Note: the PDK is modified. The flow below ran on IHP SG13G2 with a modified .lib file, in which the cells' delays, pin capacitances and power were randomly rescaled. The results are therefore not those of the original IHP SG13G2. The other PDK files (.lef, .gds, wire RC) are unchanged.

`src/rtl/pmem_arbiter_adaptor.sv`:
```
`default_nettype none
// ============================================================================
//  Module      : pmem_arbiter_adaptor
//  Description : Round-robin arbiter and line/burst adaptor. Serialises
//                whole-line read/write requests from NUM_PORTS clients onto
//                one burst-oriented physical memory port, moving each line
//                as LINE_W/BURST_W beats.
//  Revision    : 1.0 - initial release
// ============================================================================
module pmem_arbiter_adaptor #(
    parameter int NUM_PORTS = 2,
    parameter int LINE_W    = 256,
    parameter int BURST_W   = 64,
    parameter int ADDR_W    = 32
) (
    input  logic                        clk,
    input  logic                        reset_n,
    // line clients
    input  logic [NUM_PORTS-1:0]        req_read_i,
    input  logic [NUM_PORTS-1:0]        req_write_i,
    input  logic [NUM_PORTS*ADDR_W-1:0] req_addr_i,
    input  logic [NUM_PORTS*LINE_W-1:0] req_line_i,
    output logic [LINE_W-1:0]           req_line_o,
    output logic [NUM_PORTS-1:0]        req_resp_o,
    // physical memory
    output logic [ADDR_W-1:0]           address_o,
    output logic                        read_o,
    output logic                        write_o,
    output logic [BURST_W-1:0]          burst_o,
    input  logic [BURST_W-1:0]          burst_i,
    input  logic                        resp_i
);

    localparam int c_beats = LINE_W / BURST_W;
    localparam int c_cnt_w = (c_beats > 1) ? $clog2(c_beats) : 1;
    localparam int c_ptr_w = (NUM_PORTS > 1) ? $clog2(NUM_PORTS) : 1;

    localparam logic [c_cnt_w-1:0] c_last_beat = c_cnt_w'(c_beats - 1);
    localparam logic [c_ptr_w:0]   c_num_ports = (c_ptr_w + 1)'(NUM_PORTS);
    localparam logic [c_ptr_w-1:0] c_last_port = c_ptr_w'(NUM_PORTS - 1);
    // Clears the byte-offset-within-line bits of the request address.
    localparam logic [ADDR_W-1:0]  c_addr_mask = ~(ADDR_W'(LINE_W / 8 - 1));

    localparam logic [1:0] c_st_idle = 2'd0;
    localparam logic [1:0] c_st_rd   = 2'd1;
    localparam logic [1:0] c_st_wr   = 2'd2;
    localparam logic [1:0] c_st_done = 2'd3;

    logic [1:0]           r_state;
    logic [1:0]           w_state_nxt;
    logic [c_ptr_w-1:0]   r_rr;
    logic [c_ptr_w-1:0]   r_grant;
    logic [c_cnt_w-1:0]   r_cnt;
    logic [ADDR_W-1:0]    r_addr;
    logic [LINE_W-1:0]    r_wr_line;
    logic [LINE_W-1:0]    r_rd_line;

    logic [NUM_PORTS-1:0] w_cand;
    logic                 w_found;
    logic [c_ptr_w-1:0]   w_win;
    logic [c_ptr_w:0]     w_idx;
    logic [c_ptr_w-1:0]   w_rr_nxt;
    logic                 w_last;
    logic [ADDR_W-1:0]    w_sel_addr;
    logic [LINE_W-1:0]    w_sel_line;

    assign w_cand     = req_read_i | req_write_i;
    assign w_last     = resp_i && (r_cnt == c_last_beat);
    assign w_rr_nxt   = (w_win == c_last_port) ? '0 : w_win + 1'b1;
    assign w_sel_addr = req_addr_i[w_win*ADDR_W +: ADDR_W];
    assign w_sel_line = req_line_i[w_win*LINE_W +: LINE_W];

    // Round-robin search: first candidate at rr, rr+1, ... (mod NUM_PORTS).
    always_comb begin
        w_found = 1'b0;
        w_win   = '0;
        w_idx   = '0;
        for (int i = 0; i < NUM_PORTS; i++) begin
            w_idx = {1'b0, r_rr} + (c_ptr_w + 1)'(i);
            if (w_idx >= c_num_ports) begin
                w_idx = w_idx - c_num_ports;
            end
            if (!w_found && w_cand[w_idx[c_ptr_w-1:0]]) begin
                w_found = 1'b1;
                w_win   = w_idx[c_ptr_w-1:0];
            end
        end
    end

    // Next-state logic; a write request wins over a read on the same port.
    always_comb begin
        w_state_nxt = r_state;
        case (r_state)
            c_st_idle: begin
                if (w_found) begin
                    w_state_nxt = req_write_i[w_win] ? c_st_wr : c_st_rd;
                end
            end
            c_st_rd, c_st_wr: begin
                if (w_last) begin
                    w_state_nxt = c_st_done;
                end
            end
            c_st_done: w_state_nxt = c_st_idle;
            default:   w_state_nxt = c_st_idle;
        endcase
    end

    // State register, grant/address/line latch, beat counter and read assembly.
    always_ff @(posedge clk or negedge reset_n) begin
        if (!reset_n) begin
            r_state   <= c_st_idle;
            r_rr      <= '0;
            r_grant   <= '0;
            r_cnt     <= '0;
            r_addr    <= '0;
            r_wr_line <= '0;
            r_rd_line <= '0;
        end else begin
            r_state <= w_state_nxt;
            case (r_state)
                c_st_idle: begin
                    if (w_found) begin
                        r_grant   <= w_win;
                        r_rr      <= w_rr_nxt;
                        r_addr    <= w_sel_addr & c_addr_mask;
                        r_wr_line <= w_sel_line;
                        r_cnt     <= '0;
                    end
                end
                c_st_rd: begin
                    if (resp_i) begin
                        r_rd_line[r_cnt*BURST_W +: BURST_W] <= burst_i;
                        r_cnt <= w_last ? '0 : r_cnt + 1'b1;
                    end
                end
                c_st_wr: begin
                    if (resp_i) begin
                        r_cnt <= w_last ? '0 : r_cnt + 1'b1;
                    end
                end
                default: ;
            endcase
        end
    end

    // Outputs decode registered state only; nothing passes through from inputs.
    assign read_o     = (r_state == c_st_rd);
    assign write_o    = (r_state == c_st_wr);
    assign address_o  = r_addr;
    assign burst_o    = (r_state == c_st_wr) ? r_wr_line[r_cnt*BURST_W +: BURST_W] : '0;
    assign req_resp_o = (r_state == c_st_done) ? (NUM_PORTS'(1) << r_grant) : '0;
    assign req_line_o = r_rd_line;

endmodule
`default_nettype wire
```
`config.mk`:
```
export PLATFORM = ihp-sg13g2
export DESIGN_NAME = pmem_arbiter_adaptor
export DESIGN_NICKNAME = d
export VERILOG_FILES = /design/src/rtl/pmem_arbiter_adaptor.sv
export SDC_FILE = /design/constraint.sdc
export NUM_CORES = 1
export LEC_CHECK = 0
export BUFFER_PORTS_ARGS = -buffer_cell sg13g2_buf_4
export CAP_MARGIN = 20
export CORE_UTILIZATION = 40
export CTS_CLUSTER_SIZE = 4
export DETAILED_ROUTE_END_ITERATION = 10
export LIB_FILES = /design/modified/sg13g2_stdcell_typ_1p20V_25C.lib
export PLACE_DENSITY_LB_ADDON = 0.25
export SLEW_MARGIN = 30
export SYNTH_ARGS = -nofsm -noshare
export SYNTH_HDL_FRONTEND = slang
export SYNTH_SLANG_ARGS = --single-unit
```
`constraint.sdc`:
```
create_clock -name clk -period 1.17 [get_ports clk]
set_clock_uncertainty 0.2 [all_clocks]
set_input_delay 0.0585 -clock clk [delete_from_list [all_inputs] [get_ports clk]]
set_output_delay 0.0585 -clock clk [all_outputs]
set_load 0.02 [all_outputs]
```
`ihp-sg13g2_excerpts/config.mk`:
```
# From ihp-sg13g2/config.mk (excerpt)
# A value set with ?= is a default, which the design's own settings replace.
export DONT_USE_CELLS += \
sg13g2_lgcp_1 \
sg13g2_sighold \
sg13g2_slgcp_1 \
sg13g2_dfrbp_2
export IO_PLACER_V ?= Metal2
export IO_PLACER_H ?= Metal3
export MIN_ROUTING_LAYER    ?= Metal2
export MAX_ROUTING_LAYER    ?= Metal5
```
`ihp-sg13g2_excerpts/tech.lef`:
```
# From ihp-sg13g2/lef/sg13g2_tech.lef (excerpt)
LAYER Metal2
  TYPE ROUTING ;
  DIRECTION VERTICAL ;
  PITCH 0.48 ;
  WIDTH 0.20 ;
END Metal2
LAYER Metal3
  TYPE ROUTING ;
  DIRECTION HORIZONTAL ;
  PITCH 0.42 ;
  WIDTH 0.20 ;
END Metal3
LAYER Metal4
  TYPE ROUTING ;
  DIRECTION VERTICAL ;
  PITCH 0.48 ;
  WIDTH 0.20 ;
END Metal4
LAYER Metal5
  TYPE ROUTING ;
  DIRECTION HORIZONTAL ;
  PITCH 0.42 ;
  WIDTH 0.20 ;
END Metal5
# From ihp-sg13g2/lef/sg13g2_stdcell.lef (excerpt)
SITE CoreSite
  CLASS CORE ;
  SIZE 0.48 BY 3.78 ;
END CoreSite
```
`ihp-sg13g2_excerpts/setRC.tcl`:
```
# From ihp-sg13g2/setRC.tcl (excerpt)
# kohm/um and pF/um, for estimates until the routed wires are extracted.
set_layer_rc -layer Metal2 -resistance 2.53519E-03 -capacitance 1.69121E-04
set_layer_rc -layer Metal3 -resistance 1.54329E-03 -capacitance 1.82832E-04
set_layer_rc -layer Metal4 -resistance 6.31424E-04 -capacitance 1.66454E-04
set_layer_rc -layer Metal5 -resistance 6.84051E-04 -capacitance 8.57431E-05
set_wire_rc -signal -resistance 2.07259E-03 -capacitance 1.73072E-04
set_wire_rc -clock -resistance 2.48603E-03 -capacitance 1.44812E-04
```
`ihp-sg13g2_excerpts/modified/cells.lib`:
```
/* Modified .lib (not the original IHP SG13G2 values) */
/* Excerpt of the modified library that the flow read. It holds, for a selection of cell families,
   the type with the most instances after synthesis of run 1. It also covers part of the worst setup
   path after synthesis of run 1. Some of that path's arcs have their delay table, with only the
   index points near the path's slews and loads. Of an arc's conditions, only those that set its
   delay on the path are kept. Further tables are examples, with their first few index points only.
   Other cells, attributes and tables are omitted. */
/* /design/modified/sg13g2_stdcell_typ_1p20V_25C.lib (modified) */
library (sg13g2_stdcell_typ_1p20V_25C) {
  delay_model : table_lookup;
  capacitive_load_unit (1,pf);
  leakage_power_unit : "1pW";
  time_unit : "1ns";
  voltage_unit : "1V";
  nom_voltage : 1.2;
  power_lut_template (POWER_7x7ds1) {
    variable_1 : input_transition_time;
    variable_2 : total_output_net_capacitance;
  }
  lu_table_template (TIMING_DELAY_7x7ds1) {
    variable_1 : input_net_transition;
    variable_2 : total_output_net_capacitance;
  }
  power_lut_template (passive_POWER_7x1ds1) {
    variable_1 : input_transition_time;
  }
  cell (sg13g2_a221oi_1) {
    area : 14.5152;
    pin (Y) {
      direction : "output";
      function : "!((A1*A2)+(B1*B2)+C1)";
      max_capacitance : 0.3;
      timing () {
        related_pin : "C1";
        timing_sense : negative_unate;
        timing_type : combinational;
        when : "(!A1 * !A2 * B1 * !B2)";
        cell_rise (TIMING_DELAY_7x7ds1) {
          index_1 ("0.0186, 0.0966");
          index_2 ("0.001, 0.0234, 0.039");
          values ( \
            "0.0492767, 0.184587, 0.276775", \
            "0.0722791, 0.210746, 0.303337" \
          );
        }
      }
    }
    pin (A1) {
      direction : "input";
      capacitance : 0.00308521;
      rise_capacitance : 0.0030589;
      fall_capacitance : 0.00311152;
    }
    pin (A2) {
      direction : "input";
      capacitance : 0.00312257;
      rise_capacitance : 0.00317279;
      fall_capacitance : 0.00307236;
    }
    pin (B1) {
      direction : "input";
      capacitance : 0.00304151;
      rise_capacitance : 0.00303286;
      fall_capacitance : 0.00305016;
    }
    pin (B2) {
      direction : "input";
      capacitance : 0.00314141;
      rise_capacitance : 0.00320866;
      fall_capacitance : 0.00307418;
    }
    pin (C1) {
      direction : "input";
      capacitance : 0.00297014;
      rise_capacitance : 0.0030507;
      fall_capacitance : 0.00288957;
    }
  }
  cell (sg13g2_a22oi_1) {
    area : 10.8486;
    cell_leakage_power : 334.665;
    pin (Y) {
      direction : "output";
      function : "!((A1*A2)+(B1*B2))";
      max_capacitance : 0.3;
      timing () {
        related_pin : "A2";
        timing_sense : negative_unate;
        timing_type : combinational;
        when : "(A1 * B1)";
        cell_fall (TIMING_DELAY_7x7ds1) {
          index_1 ("0.0186, 0.0966");
          index_2 ("0.001, 0.0234");
          values ( \
            "0.0391897, 0.116115", \
            "0.0636426, 0.146354" \
          );
        }
      }
      internal_power () {
        related_pin : "B2";
        rise_power (POWER_7x7ds1) {
          index_1 ("0.0186, 0.0966, 0.174");
          index_2 ("0.001, 0.0234, 0.039");
          values ( \
            "0.00301416, 0.00329878, 0.00328504", \
            "0.00270571, 0.0030354, 0.00310577", \
            "0.00276675, 0.00301279, 0.00300285" \
          );
        }
      }
    }
    pin (A1) {
      direction : "input";
      capacitance : 0.00322775;
      rise_capacitance : 0.00320379;
      fall_capacitance : 0.00325172;
    }
    pin (A2) {
      direction : "input";
      capacitance : 0.00321952;
      rise_capacitance : 0.00327294;
      fall_capacitance : 0.0031661;
    }
    pin (B1) {
      direction : "input";
      capacitance : 0.00315938;
      rise_capacitance : 0.00330205;
      fall_capacitance : 0.00301673;
    }
    pin (B2) {
      direction : "input";
      capacitance : 0.00313601;
      rise_capacitance : 0.00320194;
      fall_capacitance : 0.00307008;
    }
  }
  cell (sg13g2_and3_1) {
    area : 12.7008;
    cell_leakage_power : 206.793;
    pin (X) {
      direction : "output";
      function : "(A*B*C)";
      max_capacitance : 0.3;
      timing () {
        related_pin : "A";
        timing_sense : positive_unate;
        timing_type : combinational;
        cell_rise (TIMING_DELAY_7x7ds1) {
          index_1 ("0.0186, 0.0966");
          index_2 ("0.001, 0.0234");
          values ( \
            "0.0970924, 0.178749", \
            "0.131436, 0.213643" \
          );
        }
      }
    }
    pin (A) {
      direction : "input";
      capacitance : 0.00235822;
      rise_capacitance : 0.0023516;
      fall_capacitance : 0.00236483;
    }
    pin (B) {
      direction : "input";
      capacitance : 0.0023384;
      rise_capacitance : 0.00237757;
      fall_capacitance : 0.00229923;
    }
    pin (C) {
      direction : "input";
      capacitance : 0.00234591;
      rise_capacitance : 0.00239625;
      fall_capacitance : 0.00229557;
    }
  }
  cell (sg13g2_buf_4) {
    area : 14.5152;
    cell_leakage_power : 745.552;
    pin (X) {
      direction : "output";
      function : "A";
      max_capacitance : 1.2;
      timing () {
        related_pin : "A";
        timing_sense : positive_unate;
        timing_type : combinational;
        cell_rise (TIMING_DELAY_7x7ds1) {
          index_1 ("0.0966, 0.174");
          index_2 ("0.001, 0.0936");
          values ( \
            "0.0709141, 0.119293", \
            "0.0895035, 0.13944" \
          );
        }
      }
    }
    pin (A) {
      direction : "input";
      capacitance : 0.00451662;
      rise_capacitance : 0.00470822;
      fall_capacitance : 0.00432503;
    }
  }
  cell (sg13g2_buf_8) {
    area : 23.5872;
    pin (X) {
      direction : "output";
      function : "A";
      max_capacitance : 2.4;
      timing () {
        related_pin : "A";
        timing_sense : positive_unate;
        timing_type : combinational;
        cell_fall (TIMING_DELAY_7x7ds1) {
          index_1 ("0.0186, 0.0966, 0.174");
          index_2 ("0.001, 0.1872");
          values ( \
            "0.0397157, 0.0810079", \
            "0.0631247, 0.105179", \
            "0.0787103, 0.122128" \
          );
        }
      }
    }
    pin (A) {
      direction : "input";
      capacitance : 0.0104503;
      rise_capacitance : 0.0106248;
      fall_capacitance : 0.0102757;
    }
  }
  cell (sg13g2_dfrbpq_1) {
    area : 48.9888;
    cell_leakage_power : 1041.45;
    pin (Q) {
      direction : "output";
      function : "IQ";
      max_capacitance : 0.3;
      timing () {
        related_pin : "CLK";
        timing_sense : non_unate;
        timing_type : rising_edge;
        cell_fall (TIMING_DELAY_7x7ds1) {
          index_1 ("0.0186, 0.0966, 0.174");
          index_2 ("0.001, 0.0234");
          values ( \
            "0.157371, 0.2133", \
            "0.195732, 0.25179", \
            "0.221521, 0.277549" \
          );
        }
      }
    }
    pin (CLK) {
      direction : "input";
      capacitance : 0.00324053;
      rise_capacitance : 0.00347414;
      fall_capacitance : 0.00296797;
      internal_power () {
        rise_power (passive_POWER_7x1ds1) {
          index_1 ("0.0186, 0.0966, 0.174");
          values ( \
            "0.0192214, 0.0185493, 0.0185952" \
          );
        }
      }
    }
    pin (D) {
      direction : "input";
      capacitance : 0.00166096;
      rise_capacitance : 0.00164915;
      fall_capacitance : 0.00167277;
    }
    pin (RESET_B) {
      direction : "input";
      capacitance : 0.00595139;
      rise_capacitance : 0.00596301;
      fall_capacitance : 0.0059417;
    }
    ff (IQ,IQN) {
      clear : "RESET_B'";
      clocked_on : "CLK";
      next_state : "D";
    }
  }
  cell (sg13g2_inv_1) {
    area : 5.4432;
    cell_leakage_power : 165.698;
    pin (Y) {
      direction : "output";
      function : "!(A)";
      max_capacitance : 0.3;
      timing () {
        related_pin : "A";
        timing_sense : negative_unate;
        timing_type : combinational;
        cell_rise (TIMING_DELAY_7x7ds1) {
          index_1 ("0.0186, 0.0966");
          index_2 ("0.001, 0.0234, 0.039");
          values ( \
            "0.0215929, 0.0891417, 0.134544", \
            "0.0418251, 0.133748, 0.180959" \
          );
        }
      }
    }
    pin (A) {
      direction : "input";
      capacitance : 0.00260938;
      rise_capacitance : 0.00265647;
      fall_capacitance : 0.0025623;
    }
  }
  cell (sg13g2_mux2_1) {
    area : 18.144;
    cell_leakage_power : 549.336;
    pin (X) {
      direction : "output";
      function : "(!S*A0)+(S*A1)";
      max_capacitance : 0.3;
      timing () {
        related_pin : "A0";
        timing_sense : positive_unate;
        timing_type : combinational;
        cell_rise (TIMING_DELAY_7x7ds1) {
          index_1 ("0.0186, 0.0966, 0.174");
          index_2 ("0.001, 0.0234, 0.039");
          values ( \
            "0.0505456, 0.0957274, 0.124127", \
            "0.0732667, 0.118661, 0.147123", \
            "0.0887282, 0.134694, 0.163247" \
          );
        }
      }
      internal_power () {
        related_pin : "S";
        rise_power (POWER_7x7ds1) {
          index_1 ("0.0186, 0.0966, 0.174");
          index_2 ("0.001, 0.0234");
          values ( \
            "0.0145228, 0.0151318", \
            "0.0143767, 0.0149548", \
            "0.0143268, 0.0147916" \
          );
        }
      }
    }
    pin (A0) {
      direction : "input";
      capacitance : 0.00233566;
      rise_capacitance : 0.00237133;
      fall_capacitance : 0.00229999;
    }
    pin (A1) {
      direction : "input";
      capacitance : 0.00242307;
      rise_capacitance : 0.0024586;
      fall_capacitance : 0.00238755;
    }
    pin (S) {
      direction : "input";
      capacitance : 0.00424226;
      rise_capacitance : 0.00428114;
      fall_capacitance : 0.00420339;
    }
  }
  cell (sg13g2_nand2b_1) {
    area : 9.072;
    cell_leakage_power : 252.091;
    pin (Y) {
      direction : "output";
      function : "!(!A_N*B)";
      max_capacitance : 0.3;
      timing () {
        related_pin : "A_N";
        timing_sense : positive_unate;
        timing_type : combinational;
        cell_rise (TIMING_DELAY_7x7ds1) {
          index_1 ("0.0186, 0.0966");
          index_2 ("0.001, 0.0234");
          values ( \
            "0.0520899, 0.117563", \
            "0.0854411, 0.151485" \
          );
        }
      }
    }
    pin (A_N) {
      direction : "input";
      capacitance : 0.00204038;
      rise_capacitance : 0.00206761;
      fall_capacitance : 0.00201316;
    }
    pin (B) {
      direction : "input";
      capacitance : 0.00275309;
      rise_capacitance : 0.00286078;
      fall_capacitance : 0.00264541;
    }
  }
  cell (sg13g2_nor2_1) {
    area : 7.2576;
    cell_leakage_power : 135.165;
    pin (Y) {
      direction : "output";
      function : "!(A+B)";
      max_capacitance : 0.3;
      timing () {
        related_pin : "A";
        timing_sense : negative_unate;
        timing_type : combinational;
        cell_rise (TIMING_DELAY_7x7ds1) {
          index_1 ("0.0186, 0.0966");
          index_2 ("0.001, 0.0234");
          values ( \
            "0.0406895, 0.167729", \
            "0.0636423, 0.197919" \
          );
        }
      }
    }
    pin (A) {
      direction : "input";
      capacitance : 0.00374004;
      rise_capacitance : 0.00370498;
      fall_capacitance : 0.00377509;
    }
    pin (B) {
      direction : "input";
      capacitance : 0.00359044;
      rise_capacitance : 0.00368111;
      fall_capacitance : 0.00349977;
    }
  }
  cell (sg13g2_o21ai_1) {
    area : 9.072;
    cell_leakage_power : 231.751;
    pin (Y) {
      direction : "output";
      function : "!((A1+A2)*B1)";
      max_capacitance : 0.3;
      timing () {
        related_pin : "B1";
        timing_sense : negative_unate;
        timing_type : combinational;
        when : "(!A1 * A2)";
        cell_rise (TIMING_DELAY_7x7ds1) {
          index_1 ("0.0186, 0.0966, 0.174");
          index_2 ("0.001, 0.0234, 0.039");
          values ( \
            "0.0262113, 0.103863, 0.156151", \
            "0.049992, 0.147256, 0.200681", \
            "0.0625123, 0.18345, 0.241251" \
          );
        }
      }
    }
    pin (A1) {
      direction : "input";
      capacitance : 0.00333783;
      rise_capacitance : 0.00342954;
      fall_capacitance : 0.00324613;
    }
    pin (A2) {
      direction : "input";
      capacitance : 0.00330719;
      rise_capacitance : 0.00349226;
      fall_capacitance : 0.00312212;
    }
    pin (B1) {
      direction : "input";
      capacitance : 0.00317753;
      rise_capacitance : 0.00326662;
      fall_capacitance : 0.00308844;
    }
  }
  cell (sg13g2_or2_1) {
    area : 9.072;
    cell_leakage_power : 181.534;
    pin (X) {
      direction : "output";
      function : "(A+B)";
      max_capacitance : 0.3;
      timing () {
        related_pin : "A";
        timing_sense : positive_unate;
        timing_type : combinational;
        cell_fall (TIMING_DELAY_7x7ds1) {
          index_1 ("0.0186, 0.0966");
          index_2 ("0.001, 0.0234, 0.039");
          values ( \
            "0.102001, 0.173114, 0.212744", \
            "0.134297, 0.206314, 0.24598" \
          );
        }
      }
    }
    pin (A) {
      direction : "input";
      capacitance : 0.00266625;
      rise_capacitance : 0.00265604;
      fall_capacitance : 0.00267645;
    }
    pin (B) {
      direction : "input";
      capacitance : 0.00248089;
      rise_capacitance : 0.00253688;
      fall_capacitance : 0.00242489;
    }
  }
  cell (sg13g2_tielo) {
    area : 7.2576;
    cell_leakage_power : 85.0366;
    pin (L_LO) {
      direction : "output";
      function : "0";
    }
  }
  cell (sg13g2_xnor2_1) {
    area : 14.5152;
    cell_leakage_power : 457.702;
    pin (Y) {
      direction : "output";
      function : "!(A^B)";
      max_capacitance : 0.3;
      timing () {
        related_pin : "A";
        timing_sense : non_unate;
        timing_type : combinational;
        cell_rise (TIMING_DELAY_7x7ds1) {
          index_1 ("0.0186, 0.0966, 0.174");
          index_2 ("0.001, 0.0234, 0.039");
          values ( \
            "0.0582038, 0.199464, 0.295691", \
            "0.0876734, 0.233884, 0.330501", \
            "0.105981, 0.263613, 0.361064" \
          );
        }
      }
    }
    pin (A) {
      direction : "input";
      capacitance : 0.00505961;
      rise_capacitance : 0.00508948;
      fall_capacitance : 0.00502974;
    }
    pin (B) {
      direction : "input";
      capacitance : 0.00457948;
      rise_capacitance : 0.00459865;
      fall_capacitance : 0.00456031;
    }
  }
}
```
The following results are with the modified .lib, not the original.
* The excerpt's cells in the synthesized netlist of run 1
Instances and area:
- dfrbpq_1 | number 545, area of all instances 26698.9 µm²
- o21ai_1 | number 288, area of all instances 2612.7 µm²
- inv_1 | number 288, area of all instances 1567.6 µm²
- a22oi_1 | number 284, area of all instances 3081.0 µm²
- mux2_1 | number 256, area of all instances 4644.9 µm²
- nor2_1 | number 70, area of all instances 508.0 µm²
- buf_4 | number 52, area of all instances 754.8 µm²
- buf_8 | number 46, area of all instances 1085.0 µm²
- nand2b_1 | number 4, area of all instances 36.3 µm²
- or2_1 | number 3, area of all instances 27.2 µm²
- a221oi_1 | number 1, area of all instances 14.5 µm²
- xnor2_1 | number 1, area of all instances 14.5 µm²
- and3_1 | number 1, area of all instances 12.7 µm²
- tielo | number 1, area of all instances 7.3 µm²
- types not in the excerpt (13) | number 137, area of all instances 3966.3 µm²
- total | number 1977, area of all instances 45031.7 µm²

* Cell delays on the worst setup path before layout of run 1
Ideal clock, no wire load.
Start of the path: kind reg-to-reg, clock arrival at the launching flip-flop 0.0000 ns
Arcs:
- dfrbpq_1 | pins CLK to Q, edges rise to fall, slew at the input 0.0000 ns, load capacitance 0.0103 pF, cell delay 0.1714 ns
- buf_8 | pins A to X, edges fall to fall, slew at the input 0.0419 ns, load capacitance 0.0161 pF, cell delay 0.0501 ns
- or2_1 | pins A to X, edges fall to fall, slew at the input 0.0142 ns, load capacitance 0.0067 pF, cell delay 0.1181 ns
- a221oi_1 | pins C1 to Y, edges fall to rise, slew at the input 0.0423 ns, load capacitance 0.0047 pF, cell delay 0.0788 ns
- buf_4 | pins A to X, edges rise to rise, slew at the input 0.1043 ns, load capacitance 0.0729 pF, cell delay 0.1104 ns
- buf_16 | pins A to X, edges rise to rise, slew at the input 0.0559 ns, load capacitance 0.2115 pF, cell delay 0.0731 ns
- buf_16 | pins A to X, edges rise to rise, slew at the input 0.0420 ns, load capacitance 0.0327 pF, cell delay 0.0464 ns
- a22oi_1 | pins A2 to Y, edges rise to fall, slew at the input 0.0146 ns, load capacitance 0.0031 pF, cell delay 0.0451 ns
- o21ai_1 | pins B1 to Y, edges fall to rise, slew at the input 0.0358 ns, load capacitance 0.0016 pF, cell delay 0.0338 ns
At the end point: data arrival time 0.7272 ns, data required time 0.8399 ns, slack 0.1128 ns

The following results are with the modified .lib, not the original.
==> results of run 1 <==
## logic make-up (layout without fill, tap and decap cells)
group	after synthesis	after routing	synth area share, %
AO/OA/AOI/OAI	578	578	12.80
flip-flops	545	545	59.29
buffers and inverters	445	3019	10.55
multiplexers	320	320	15.73
AND/OR/NAND/NOR	87	87	1.579
other	1	7	0.01612
XOR/XNOR	1	1	0.03223
## flip-flops by register name (all words and copies together), names as in the netlist
register	cells
r_wr_line	256
r_state	2
r_rr	1
address_o	27
req_line_o	256
r_cnt	2
r_grant	1
## metal layers
layer   track usage (%)  vias to the layer above
Metal4            4.514                      168
Metal3            23.48                     3770
Metal2            45.33                    16278
Metal5          0.01491                        -
Metal1                -                    12703
## per-stage QoR
stage | TNS, ns | std cells
finish | -38.37 | 4557
global route | -57.39 | 4557
global placement | -2.957 | 3211
floorplan | 0 | 1981
detailed placement | -8.762 | 3216
CTS | -10.64 | 4171
## placed cells by master, fill, tap and decap left out
cell / synthesis / final
buf_4: 52 / 1003
dlygate4sd3_1: 0 / 978
dfrbpq_1: 545 / 540
buf_16: 23 / 297
o21ai_1: 288 / 288
inv_1: 288 / 286
a22oi_1: 284 / 284
mux2_1: 256 / 256
buf_1: 13 / 188
buf_8: 46 / 176
buf_2: 22 / 87
nor2_2: 0 / 66
mux4_1: 64 / 64
tielo: 1 / 5
dfrbpq_2: 0 / 5
nor2_1: 70 / 4
nor3_2: 4 / 4
or2_1: 3 / 3
a21o_1: 3 / 3
antennanp: 0 / 2
nand2b_1: 4 / 2
inv_2: 1 / 2
nand2b_2: 0 / 2
inv_4: 0 / 2
a21oi_1: 2 / 2
nand2_1: 1 / 1
and3_1: 1 / 1
nor4_2: 1 / 1
a221oi_1: 1 / 1
and3_2: 1 / 1
nand2_2: 1 / 1
xnor2_1: 1 / 1
nand3_1: 1 / 1
## layout make-up
| class | instances | area, um^2 | area share, % |
|---|---|---|---|
| Clock buffer | 196 | 8854 | 9.573 |
| Clock inverter | 1 | 7.258 | 0.007847 |
| Antenna cell | 2 | 10.89 | 0.01177 |
| Inverter | 289 | 1586 | 1.715 |
| Multi-Input combinational cell | 986 | 13830 | 14.96 |
| Timing Repair Buffer | 2533 | 41450 | 44.82 |
| Tie cell | 5 | 36.29 | 0.03923 |
| Sequential cell | 545 | 26710 | 28.88 |
## worst max-delay path, delay by kind of cell, from the launching register on
kind / cells / cell delay (ns)
AOI/OAI and AO/OA: 3 / 0.32
buffers and inverters: 8 / 0.41
DFF: 1 / 0.18
and+or+nand+nor: 1 / 0.13
## worst paths after layout
kind,to,slack [ns]
min in group asynchronous,r_wr_line[119],0.14
min reg2reg,req_line_o[34],0.08
min,r_wr_line[47],0.03
max,r_wr_line[146],-0.24
max in group asynchronous,r_wr_line[142],0.26
max reg2reg,r_wr_line[146],-0.24
## power by group through the flow
stage                     combinational [mW]  clock [mW]  sequential (mW)
after floorplan                         18.9           0             68.4
after global placement                  34.8           0             66.9
after detailed placement                35.3           0             67.1
after global routing                    55.4        39.9             68.4
after CTS                               41.8        38.2             67.0
final                                   54.2        39.3             68.1
## timing repair
action / 4_1_cts / 5_1_grt
endpoints found under the hold margin: 673 / 217
hold buffers: 696 / 283
pin swaps: 140 / 230
setup endpoints to repair: 208 / 532
setup buffers: 65 / 139
gates cloned: 0 / 0
gates resized for setup: 308 / 321
==> impl_metrics.toml, run 1 <==
[pwr]
p_switching_mw = 37.90
irDropWorstVdd_uv = 39950
seq_power_share_pct = 42.2
swShare_pct = 23.45
leakage_nw = 5305
powerDensity_nw_per_um2 = 1747
combPwrFrac_pct = 33.5
clkPwrFrac_pct = 24.3
intPower_mw = 123.7
finalPower_mw = 161.6

[timing]
hold_ws_ns = 0.03236
finalSetupViolCount = 517
drv_slew = 0
fin_crit_sh_pct = 120.7
rsz0062_at_grt = "yes"
drv_fanout = 1
layout_setup_ws_ns = -0.2425
tightestPinTransition_ns = 0.2632
fmax_mhz = 708.0
slew_headroom_pct = 89.50
fin_crit_ns = 1.412
finalHoldViolCount = 0

[global_route]
grt_max_degree = 17
antenna_found_initial = 3
grt_pass1_wl_um = 265900
grt_pass1_vias = 27814
grt_overflow = 0
grt_usage_pct = 17.68

[yosys]
ys_seq_elements = 545
yosysWarningCount = 1
syn_avg_cell_area_um2 = 22.78
yosys-top-cells-count = "dfrbpq_1, inv_1, o21ai_1"
syn_inst = 1977
yosys.area.top_type_share_pct = 59.29
ys_seq_area_share_pct = 59.29
post-synth-top-count-cell = "dfrbpq_1"
yosysTopAreaCell = "dfrbpq_1"
ys_types = 27
ys_top_cells_by_area = "dfrbpq_1, mux2_1, a22oi_1"
synthFlopType = "dfrbpq_1"
syn_area_um2 = 45040

[critical_path]
worstPathArrival_ns = 1.29
reg2regPathDepth = 12
crit_path_max_fanout = 7
crit_type = "flip-flop to flip-flop"
cp_slowest_stage_delay_ns = 0.18
cpMostUsedCell = "buf_16"
r2r-start = "r_state[0]"
required_ns = 1.05
start_kind = "flip-flop"
critPathSlowestCell = "dfrbpq_2"
cp_cell_sequence = "buf_2 > or2_1 > a221oi_1 > buf_2 > buf_8 > buf_8 > buf_16 > buf_16 > buf_16 > buf_1 > a22oi_1 > o21ai_1"
end_kind = "flip-flop"
critical_path.startpoint = "r_state[0]"

[route]
wl_metal3_um = 84820
dr_wl_metal4_um = 44130
first_iter_violations = 4674
drc = 0
dr.pass1.iters = 5
post_drt_via_cell_ratio = 7.224
wire_per_inst_um = 53.81
ant_nets = 0
routed_wl_um = 245200
via_count = 32919
maxUsedRoutingLayer = "Metal5"
wl_metal2_um = 115200

[place]
port_buffers = 987
dpl_cell_area_um2 = 60840
gp_congestion = 0.6475
pre_cts_slack_ns = -0.2576
place_hpwl_um = 119500

[die]
start_util_pct = 40.42
pin_count = 1003
rows = 88
coreArea_um2 = 111400
num_tap_cells = 0
die_h_um = 370.6
die_area_um2 = 137300
die_x_um = 370.6

[cts]
cts-root-buf = "buf_16"
clk_latency_ns = 0.25
cts_htree_levels = 5
numCtsBuffers = 186
clk_pin_slew_worst_paths_ns = 0.01
cts_tree = "done"
clock_path_buffers = 4
cts_num_sinks = 545

[min_path]
hold_depth = 4
hp-class = "input pin to flip-flop"
hp-start = "req_line_i[47]"

[layout]
nets = 5193
final_area_um2 = 92490
fillers = 2622
drive_gt1_share_pct = 36.16
syn_to_final_growth_pct = 105.3
fin_util_pct = 82.99

[job]
maxCapViolCount = 0

[outcome]
status = "complete, but fails checks"
violations = "max-fanout violations, negative setup slack"
Note: power is estimated with default switching activity, not from simulation.
==> run 2: changes to the inputs <==
--- a/config.mk
+++ b/config.mk
@@ -7,11 +7,14 @@
 export LEC_CHECK = 0
 export BUFFER_PORTS_ARGS = -buffer_cell sg13g2_buf_4
 export CAP_MARGIN = 20
-export CORE_UTILIZATION = 40
+export CELL_PAD_IN_SITES_DETAIL_PLACEMENT = 1
+export CELL_PAD_IN_SITES_GLOBAL_PLACEMENT = 2
+export CORE_UTILIZATION = 34
 export CTS_CLUSTER_SIZE = 4
 export DETAILED_ROUTE_END_ITERATION = 10
 export LIB_FILES = /design/modified/sg13g2_stdcell_typ_1p20V_25C.lib
 export PLACE_DENSITY_LB_ADDON = 0.25
+export SETUP_SLACK_MARGIN = 0.4
 export SLEW_MARGIN = 30
 export SYNTH_ARGS = -nofsm -noshare
 export SYNTH_HDL_FRONTEND = slang
The following results are with the modified .lib, not the original.
==> run 2 against run 1 <==
Highest routed layer unchanged; register-to-register slack about the same; the flow finishes with violations (negative hold slack, max-fanout violations, negative setup slack); count of clock-buffer cells in the layout unchanged; die area up 16%; worst setup slack gained 0.0063 ns; critical endpoint is now r_wr_line[33]; power is 3.2% lower.
==> impl_metrics.toml, run 2 (synthesis gave the netlist of run 1 again) <==
[route]
post_drt_via_cell_ratio = 6.776
first_iter_violations = 3122
wire_per_inst_um = 52.93
ant_nets = 0
via_count = 30329
dr.pass1.iters = 5
routed_wl_um = 236900
drc = 0

[pwr]
finalPower_mw = 156.5
leakage_nw = 6029
powerDensity_nw_per_um2 = 1738
irDropWorstVdd_uv = 45280

[outcome]
status = "complete, but fails checks"
violations = "negative hold slack, max-fanout violations, negative setup slack"

[timing]
tns_ns = -47.98
rsz0062_at_grt = "yes"
fmax_mhz = 711.2
layout_setup_ws_ns = -0.2361
finalSetupViolCount = 579
hold_ws_ns = -0.006093
fin_crit_ns = 1.406
tightestPinTransition_ns = 0.2525
slew_headroom_pct = 89.93
fin_crit_sh_pct = 120.2
drv_slew = 0
finalHoldViolCount = 2
drv_fanout = 1

[critical_path]
crit_type = "flip-flop to flip-flop"
required_ns = 1.05
worstPathArrival_ns = 1.28
end_kind = "flip-flop"
crit_path_max_fanout = 8
start_kind = "flip-flop"

[layout]
final_cell_mix = "buf_4, dlygate4sd3_1, dfrbpq_1, o21ai_1, inv_1"
final_area_um2 = 90030
regArea_um2 = 26710
nets = 5112
fillers = 6989
syn_to_final_growth_pct = 99.88
drive_gt1_share_pct = 36.32
multiInputGateArea_um2 = 13840
mostFrequentLayoutCell = "buf_4"

[die]
die_h_um = 399.0
die_x_um = 399.0
pin_count = 1003
rows = 95
start_util_pct = 34.52
coreArea_um2 = 130500
die_area_um2 = 159200
num_tap_cells = 0

[global_route]
grt_pass1_wl_um = 274700
grt_overflow = 0
grt_pass1_vias = 27901
antenna_found_initial = 4
grt_usage_pct = 15.79
grt_max_degree = 17

[cts]
clk_pin_slew_worst_paths_ns = 0.01
cts-root-buf = "buf_16"
clock_path_buffers = 4
cts_htree_levels = 5
clk_latency_ns = 0.25
cts_tree = "done"
numCtsBuffers = 186
cts_num_sinks = 545

[job]
maxCapViolCount = 0

[place]
gp_congestion = 0.6305
place_hpwl_um = 129600
port_buffers = 987
pre_cts_slack_ns = -0.2641
dpl_cell_area_um2 = 61370

[min_path]
hp-class = "input pin to flip-flop"
## run 2: through the flow
step / cells / utilization [%]
floorplan: 1981 / -
detailed placement: 3246 / 47.03
global route: 4475 / 68.99
global placement: 3242 / 47.01
finish: 4476 / 69.00
CTS: 4201 / 64.95
## run 2: report_power, final
group	switching (mW)	internal (mW)	total, mW
Clock	10.6	28.6	39.3
Combinational	21.8	27.6	49.5
Sequential	3.11	64.6	67.7
## run 2: what timing repair did
item                                   4_1_cts  5_1_grt
pin swaps                                  106       86
endpoints found under the hold margin      633      215
hold buffers                               701      217
setup buffers                               57       56
gates resized for setup                    254      126
setup endpoints to repair                  896     1148
## run 2: per-layer routing
metal / up-vias / track usage [%] / routed length (um)
Metal5: - / 0.1518 / 785
Metal3: 1995 / 22.49 / 86030
Metal4: 49 / 1.376 / 24120
Metal2: 15722 / 41.06 / 126000
Metal1: 12563 / - / -
## run 2: layout make-up
type                       instances  area share, %
timing repair buffer            2452          43.30
sequential                       545          29.67
multi-input combinational        986          15.37
clock buffer                     196          9.835
inverter                         289          1.774
tie                                5        0.04031
antenna                            2        0.01209
clock inverter                     1       0.008061
## run 2: critical path, stage by stage, from the launching register on
cell	delay, ns
dfrbpq_2	0.20
or2_1	0.14
a221oi_1	0.11
buf_2	0.09
buf_2	0.05
buf_8	0.05
buf_16	0.04
buf_4	0.06
buf_16	0.05
buf_8	0.05
buf_2	0.05
a22oi_1	0.05
o21ai_1	0.09
## run 2: path summary, 6_finish.rpt
check,start,end,slack [ns],depth (start not counted)
worst max-delay path,r_state[1],r_wr_line[33],-0.24,12
worst min-delay path,req_write_i[1],r_rr,-0.006,4
worst max register to register,r_state[1],r_wr_line[33],-0.24,12
worst min register to register,req_line_o[130],req_line_o[130],0.08,1
max in group asynchronous,reset_n,address_o[19],0.13,5
min in group asynchronous,reset_n,r_wr_line[211],0.01,3
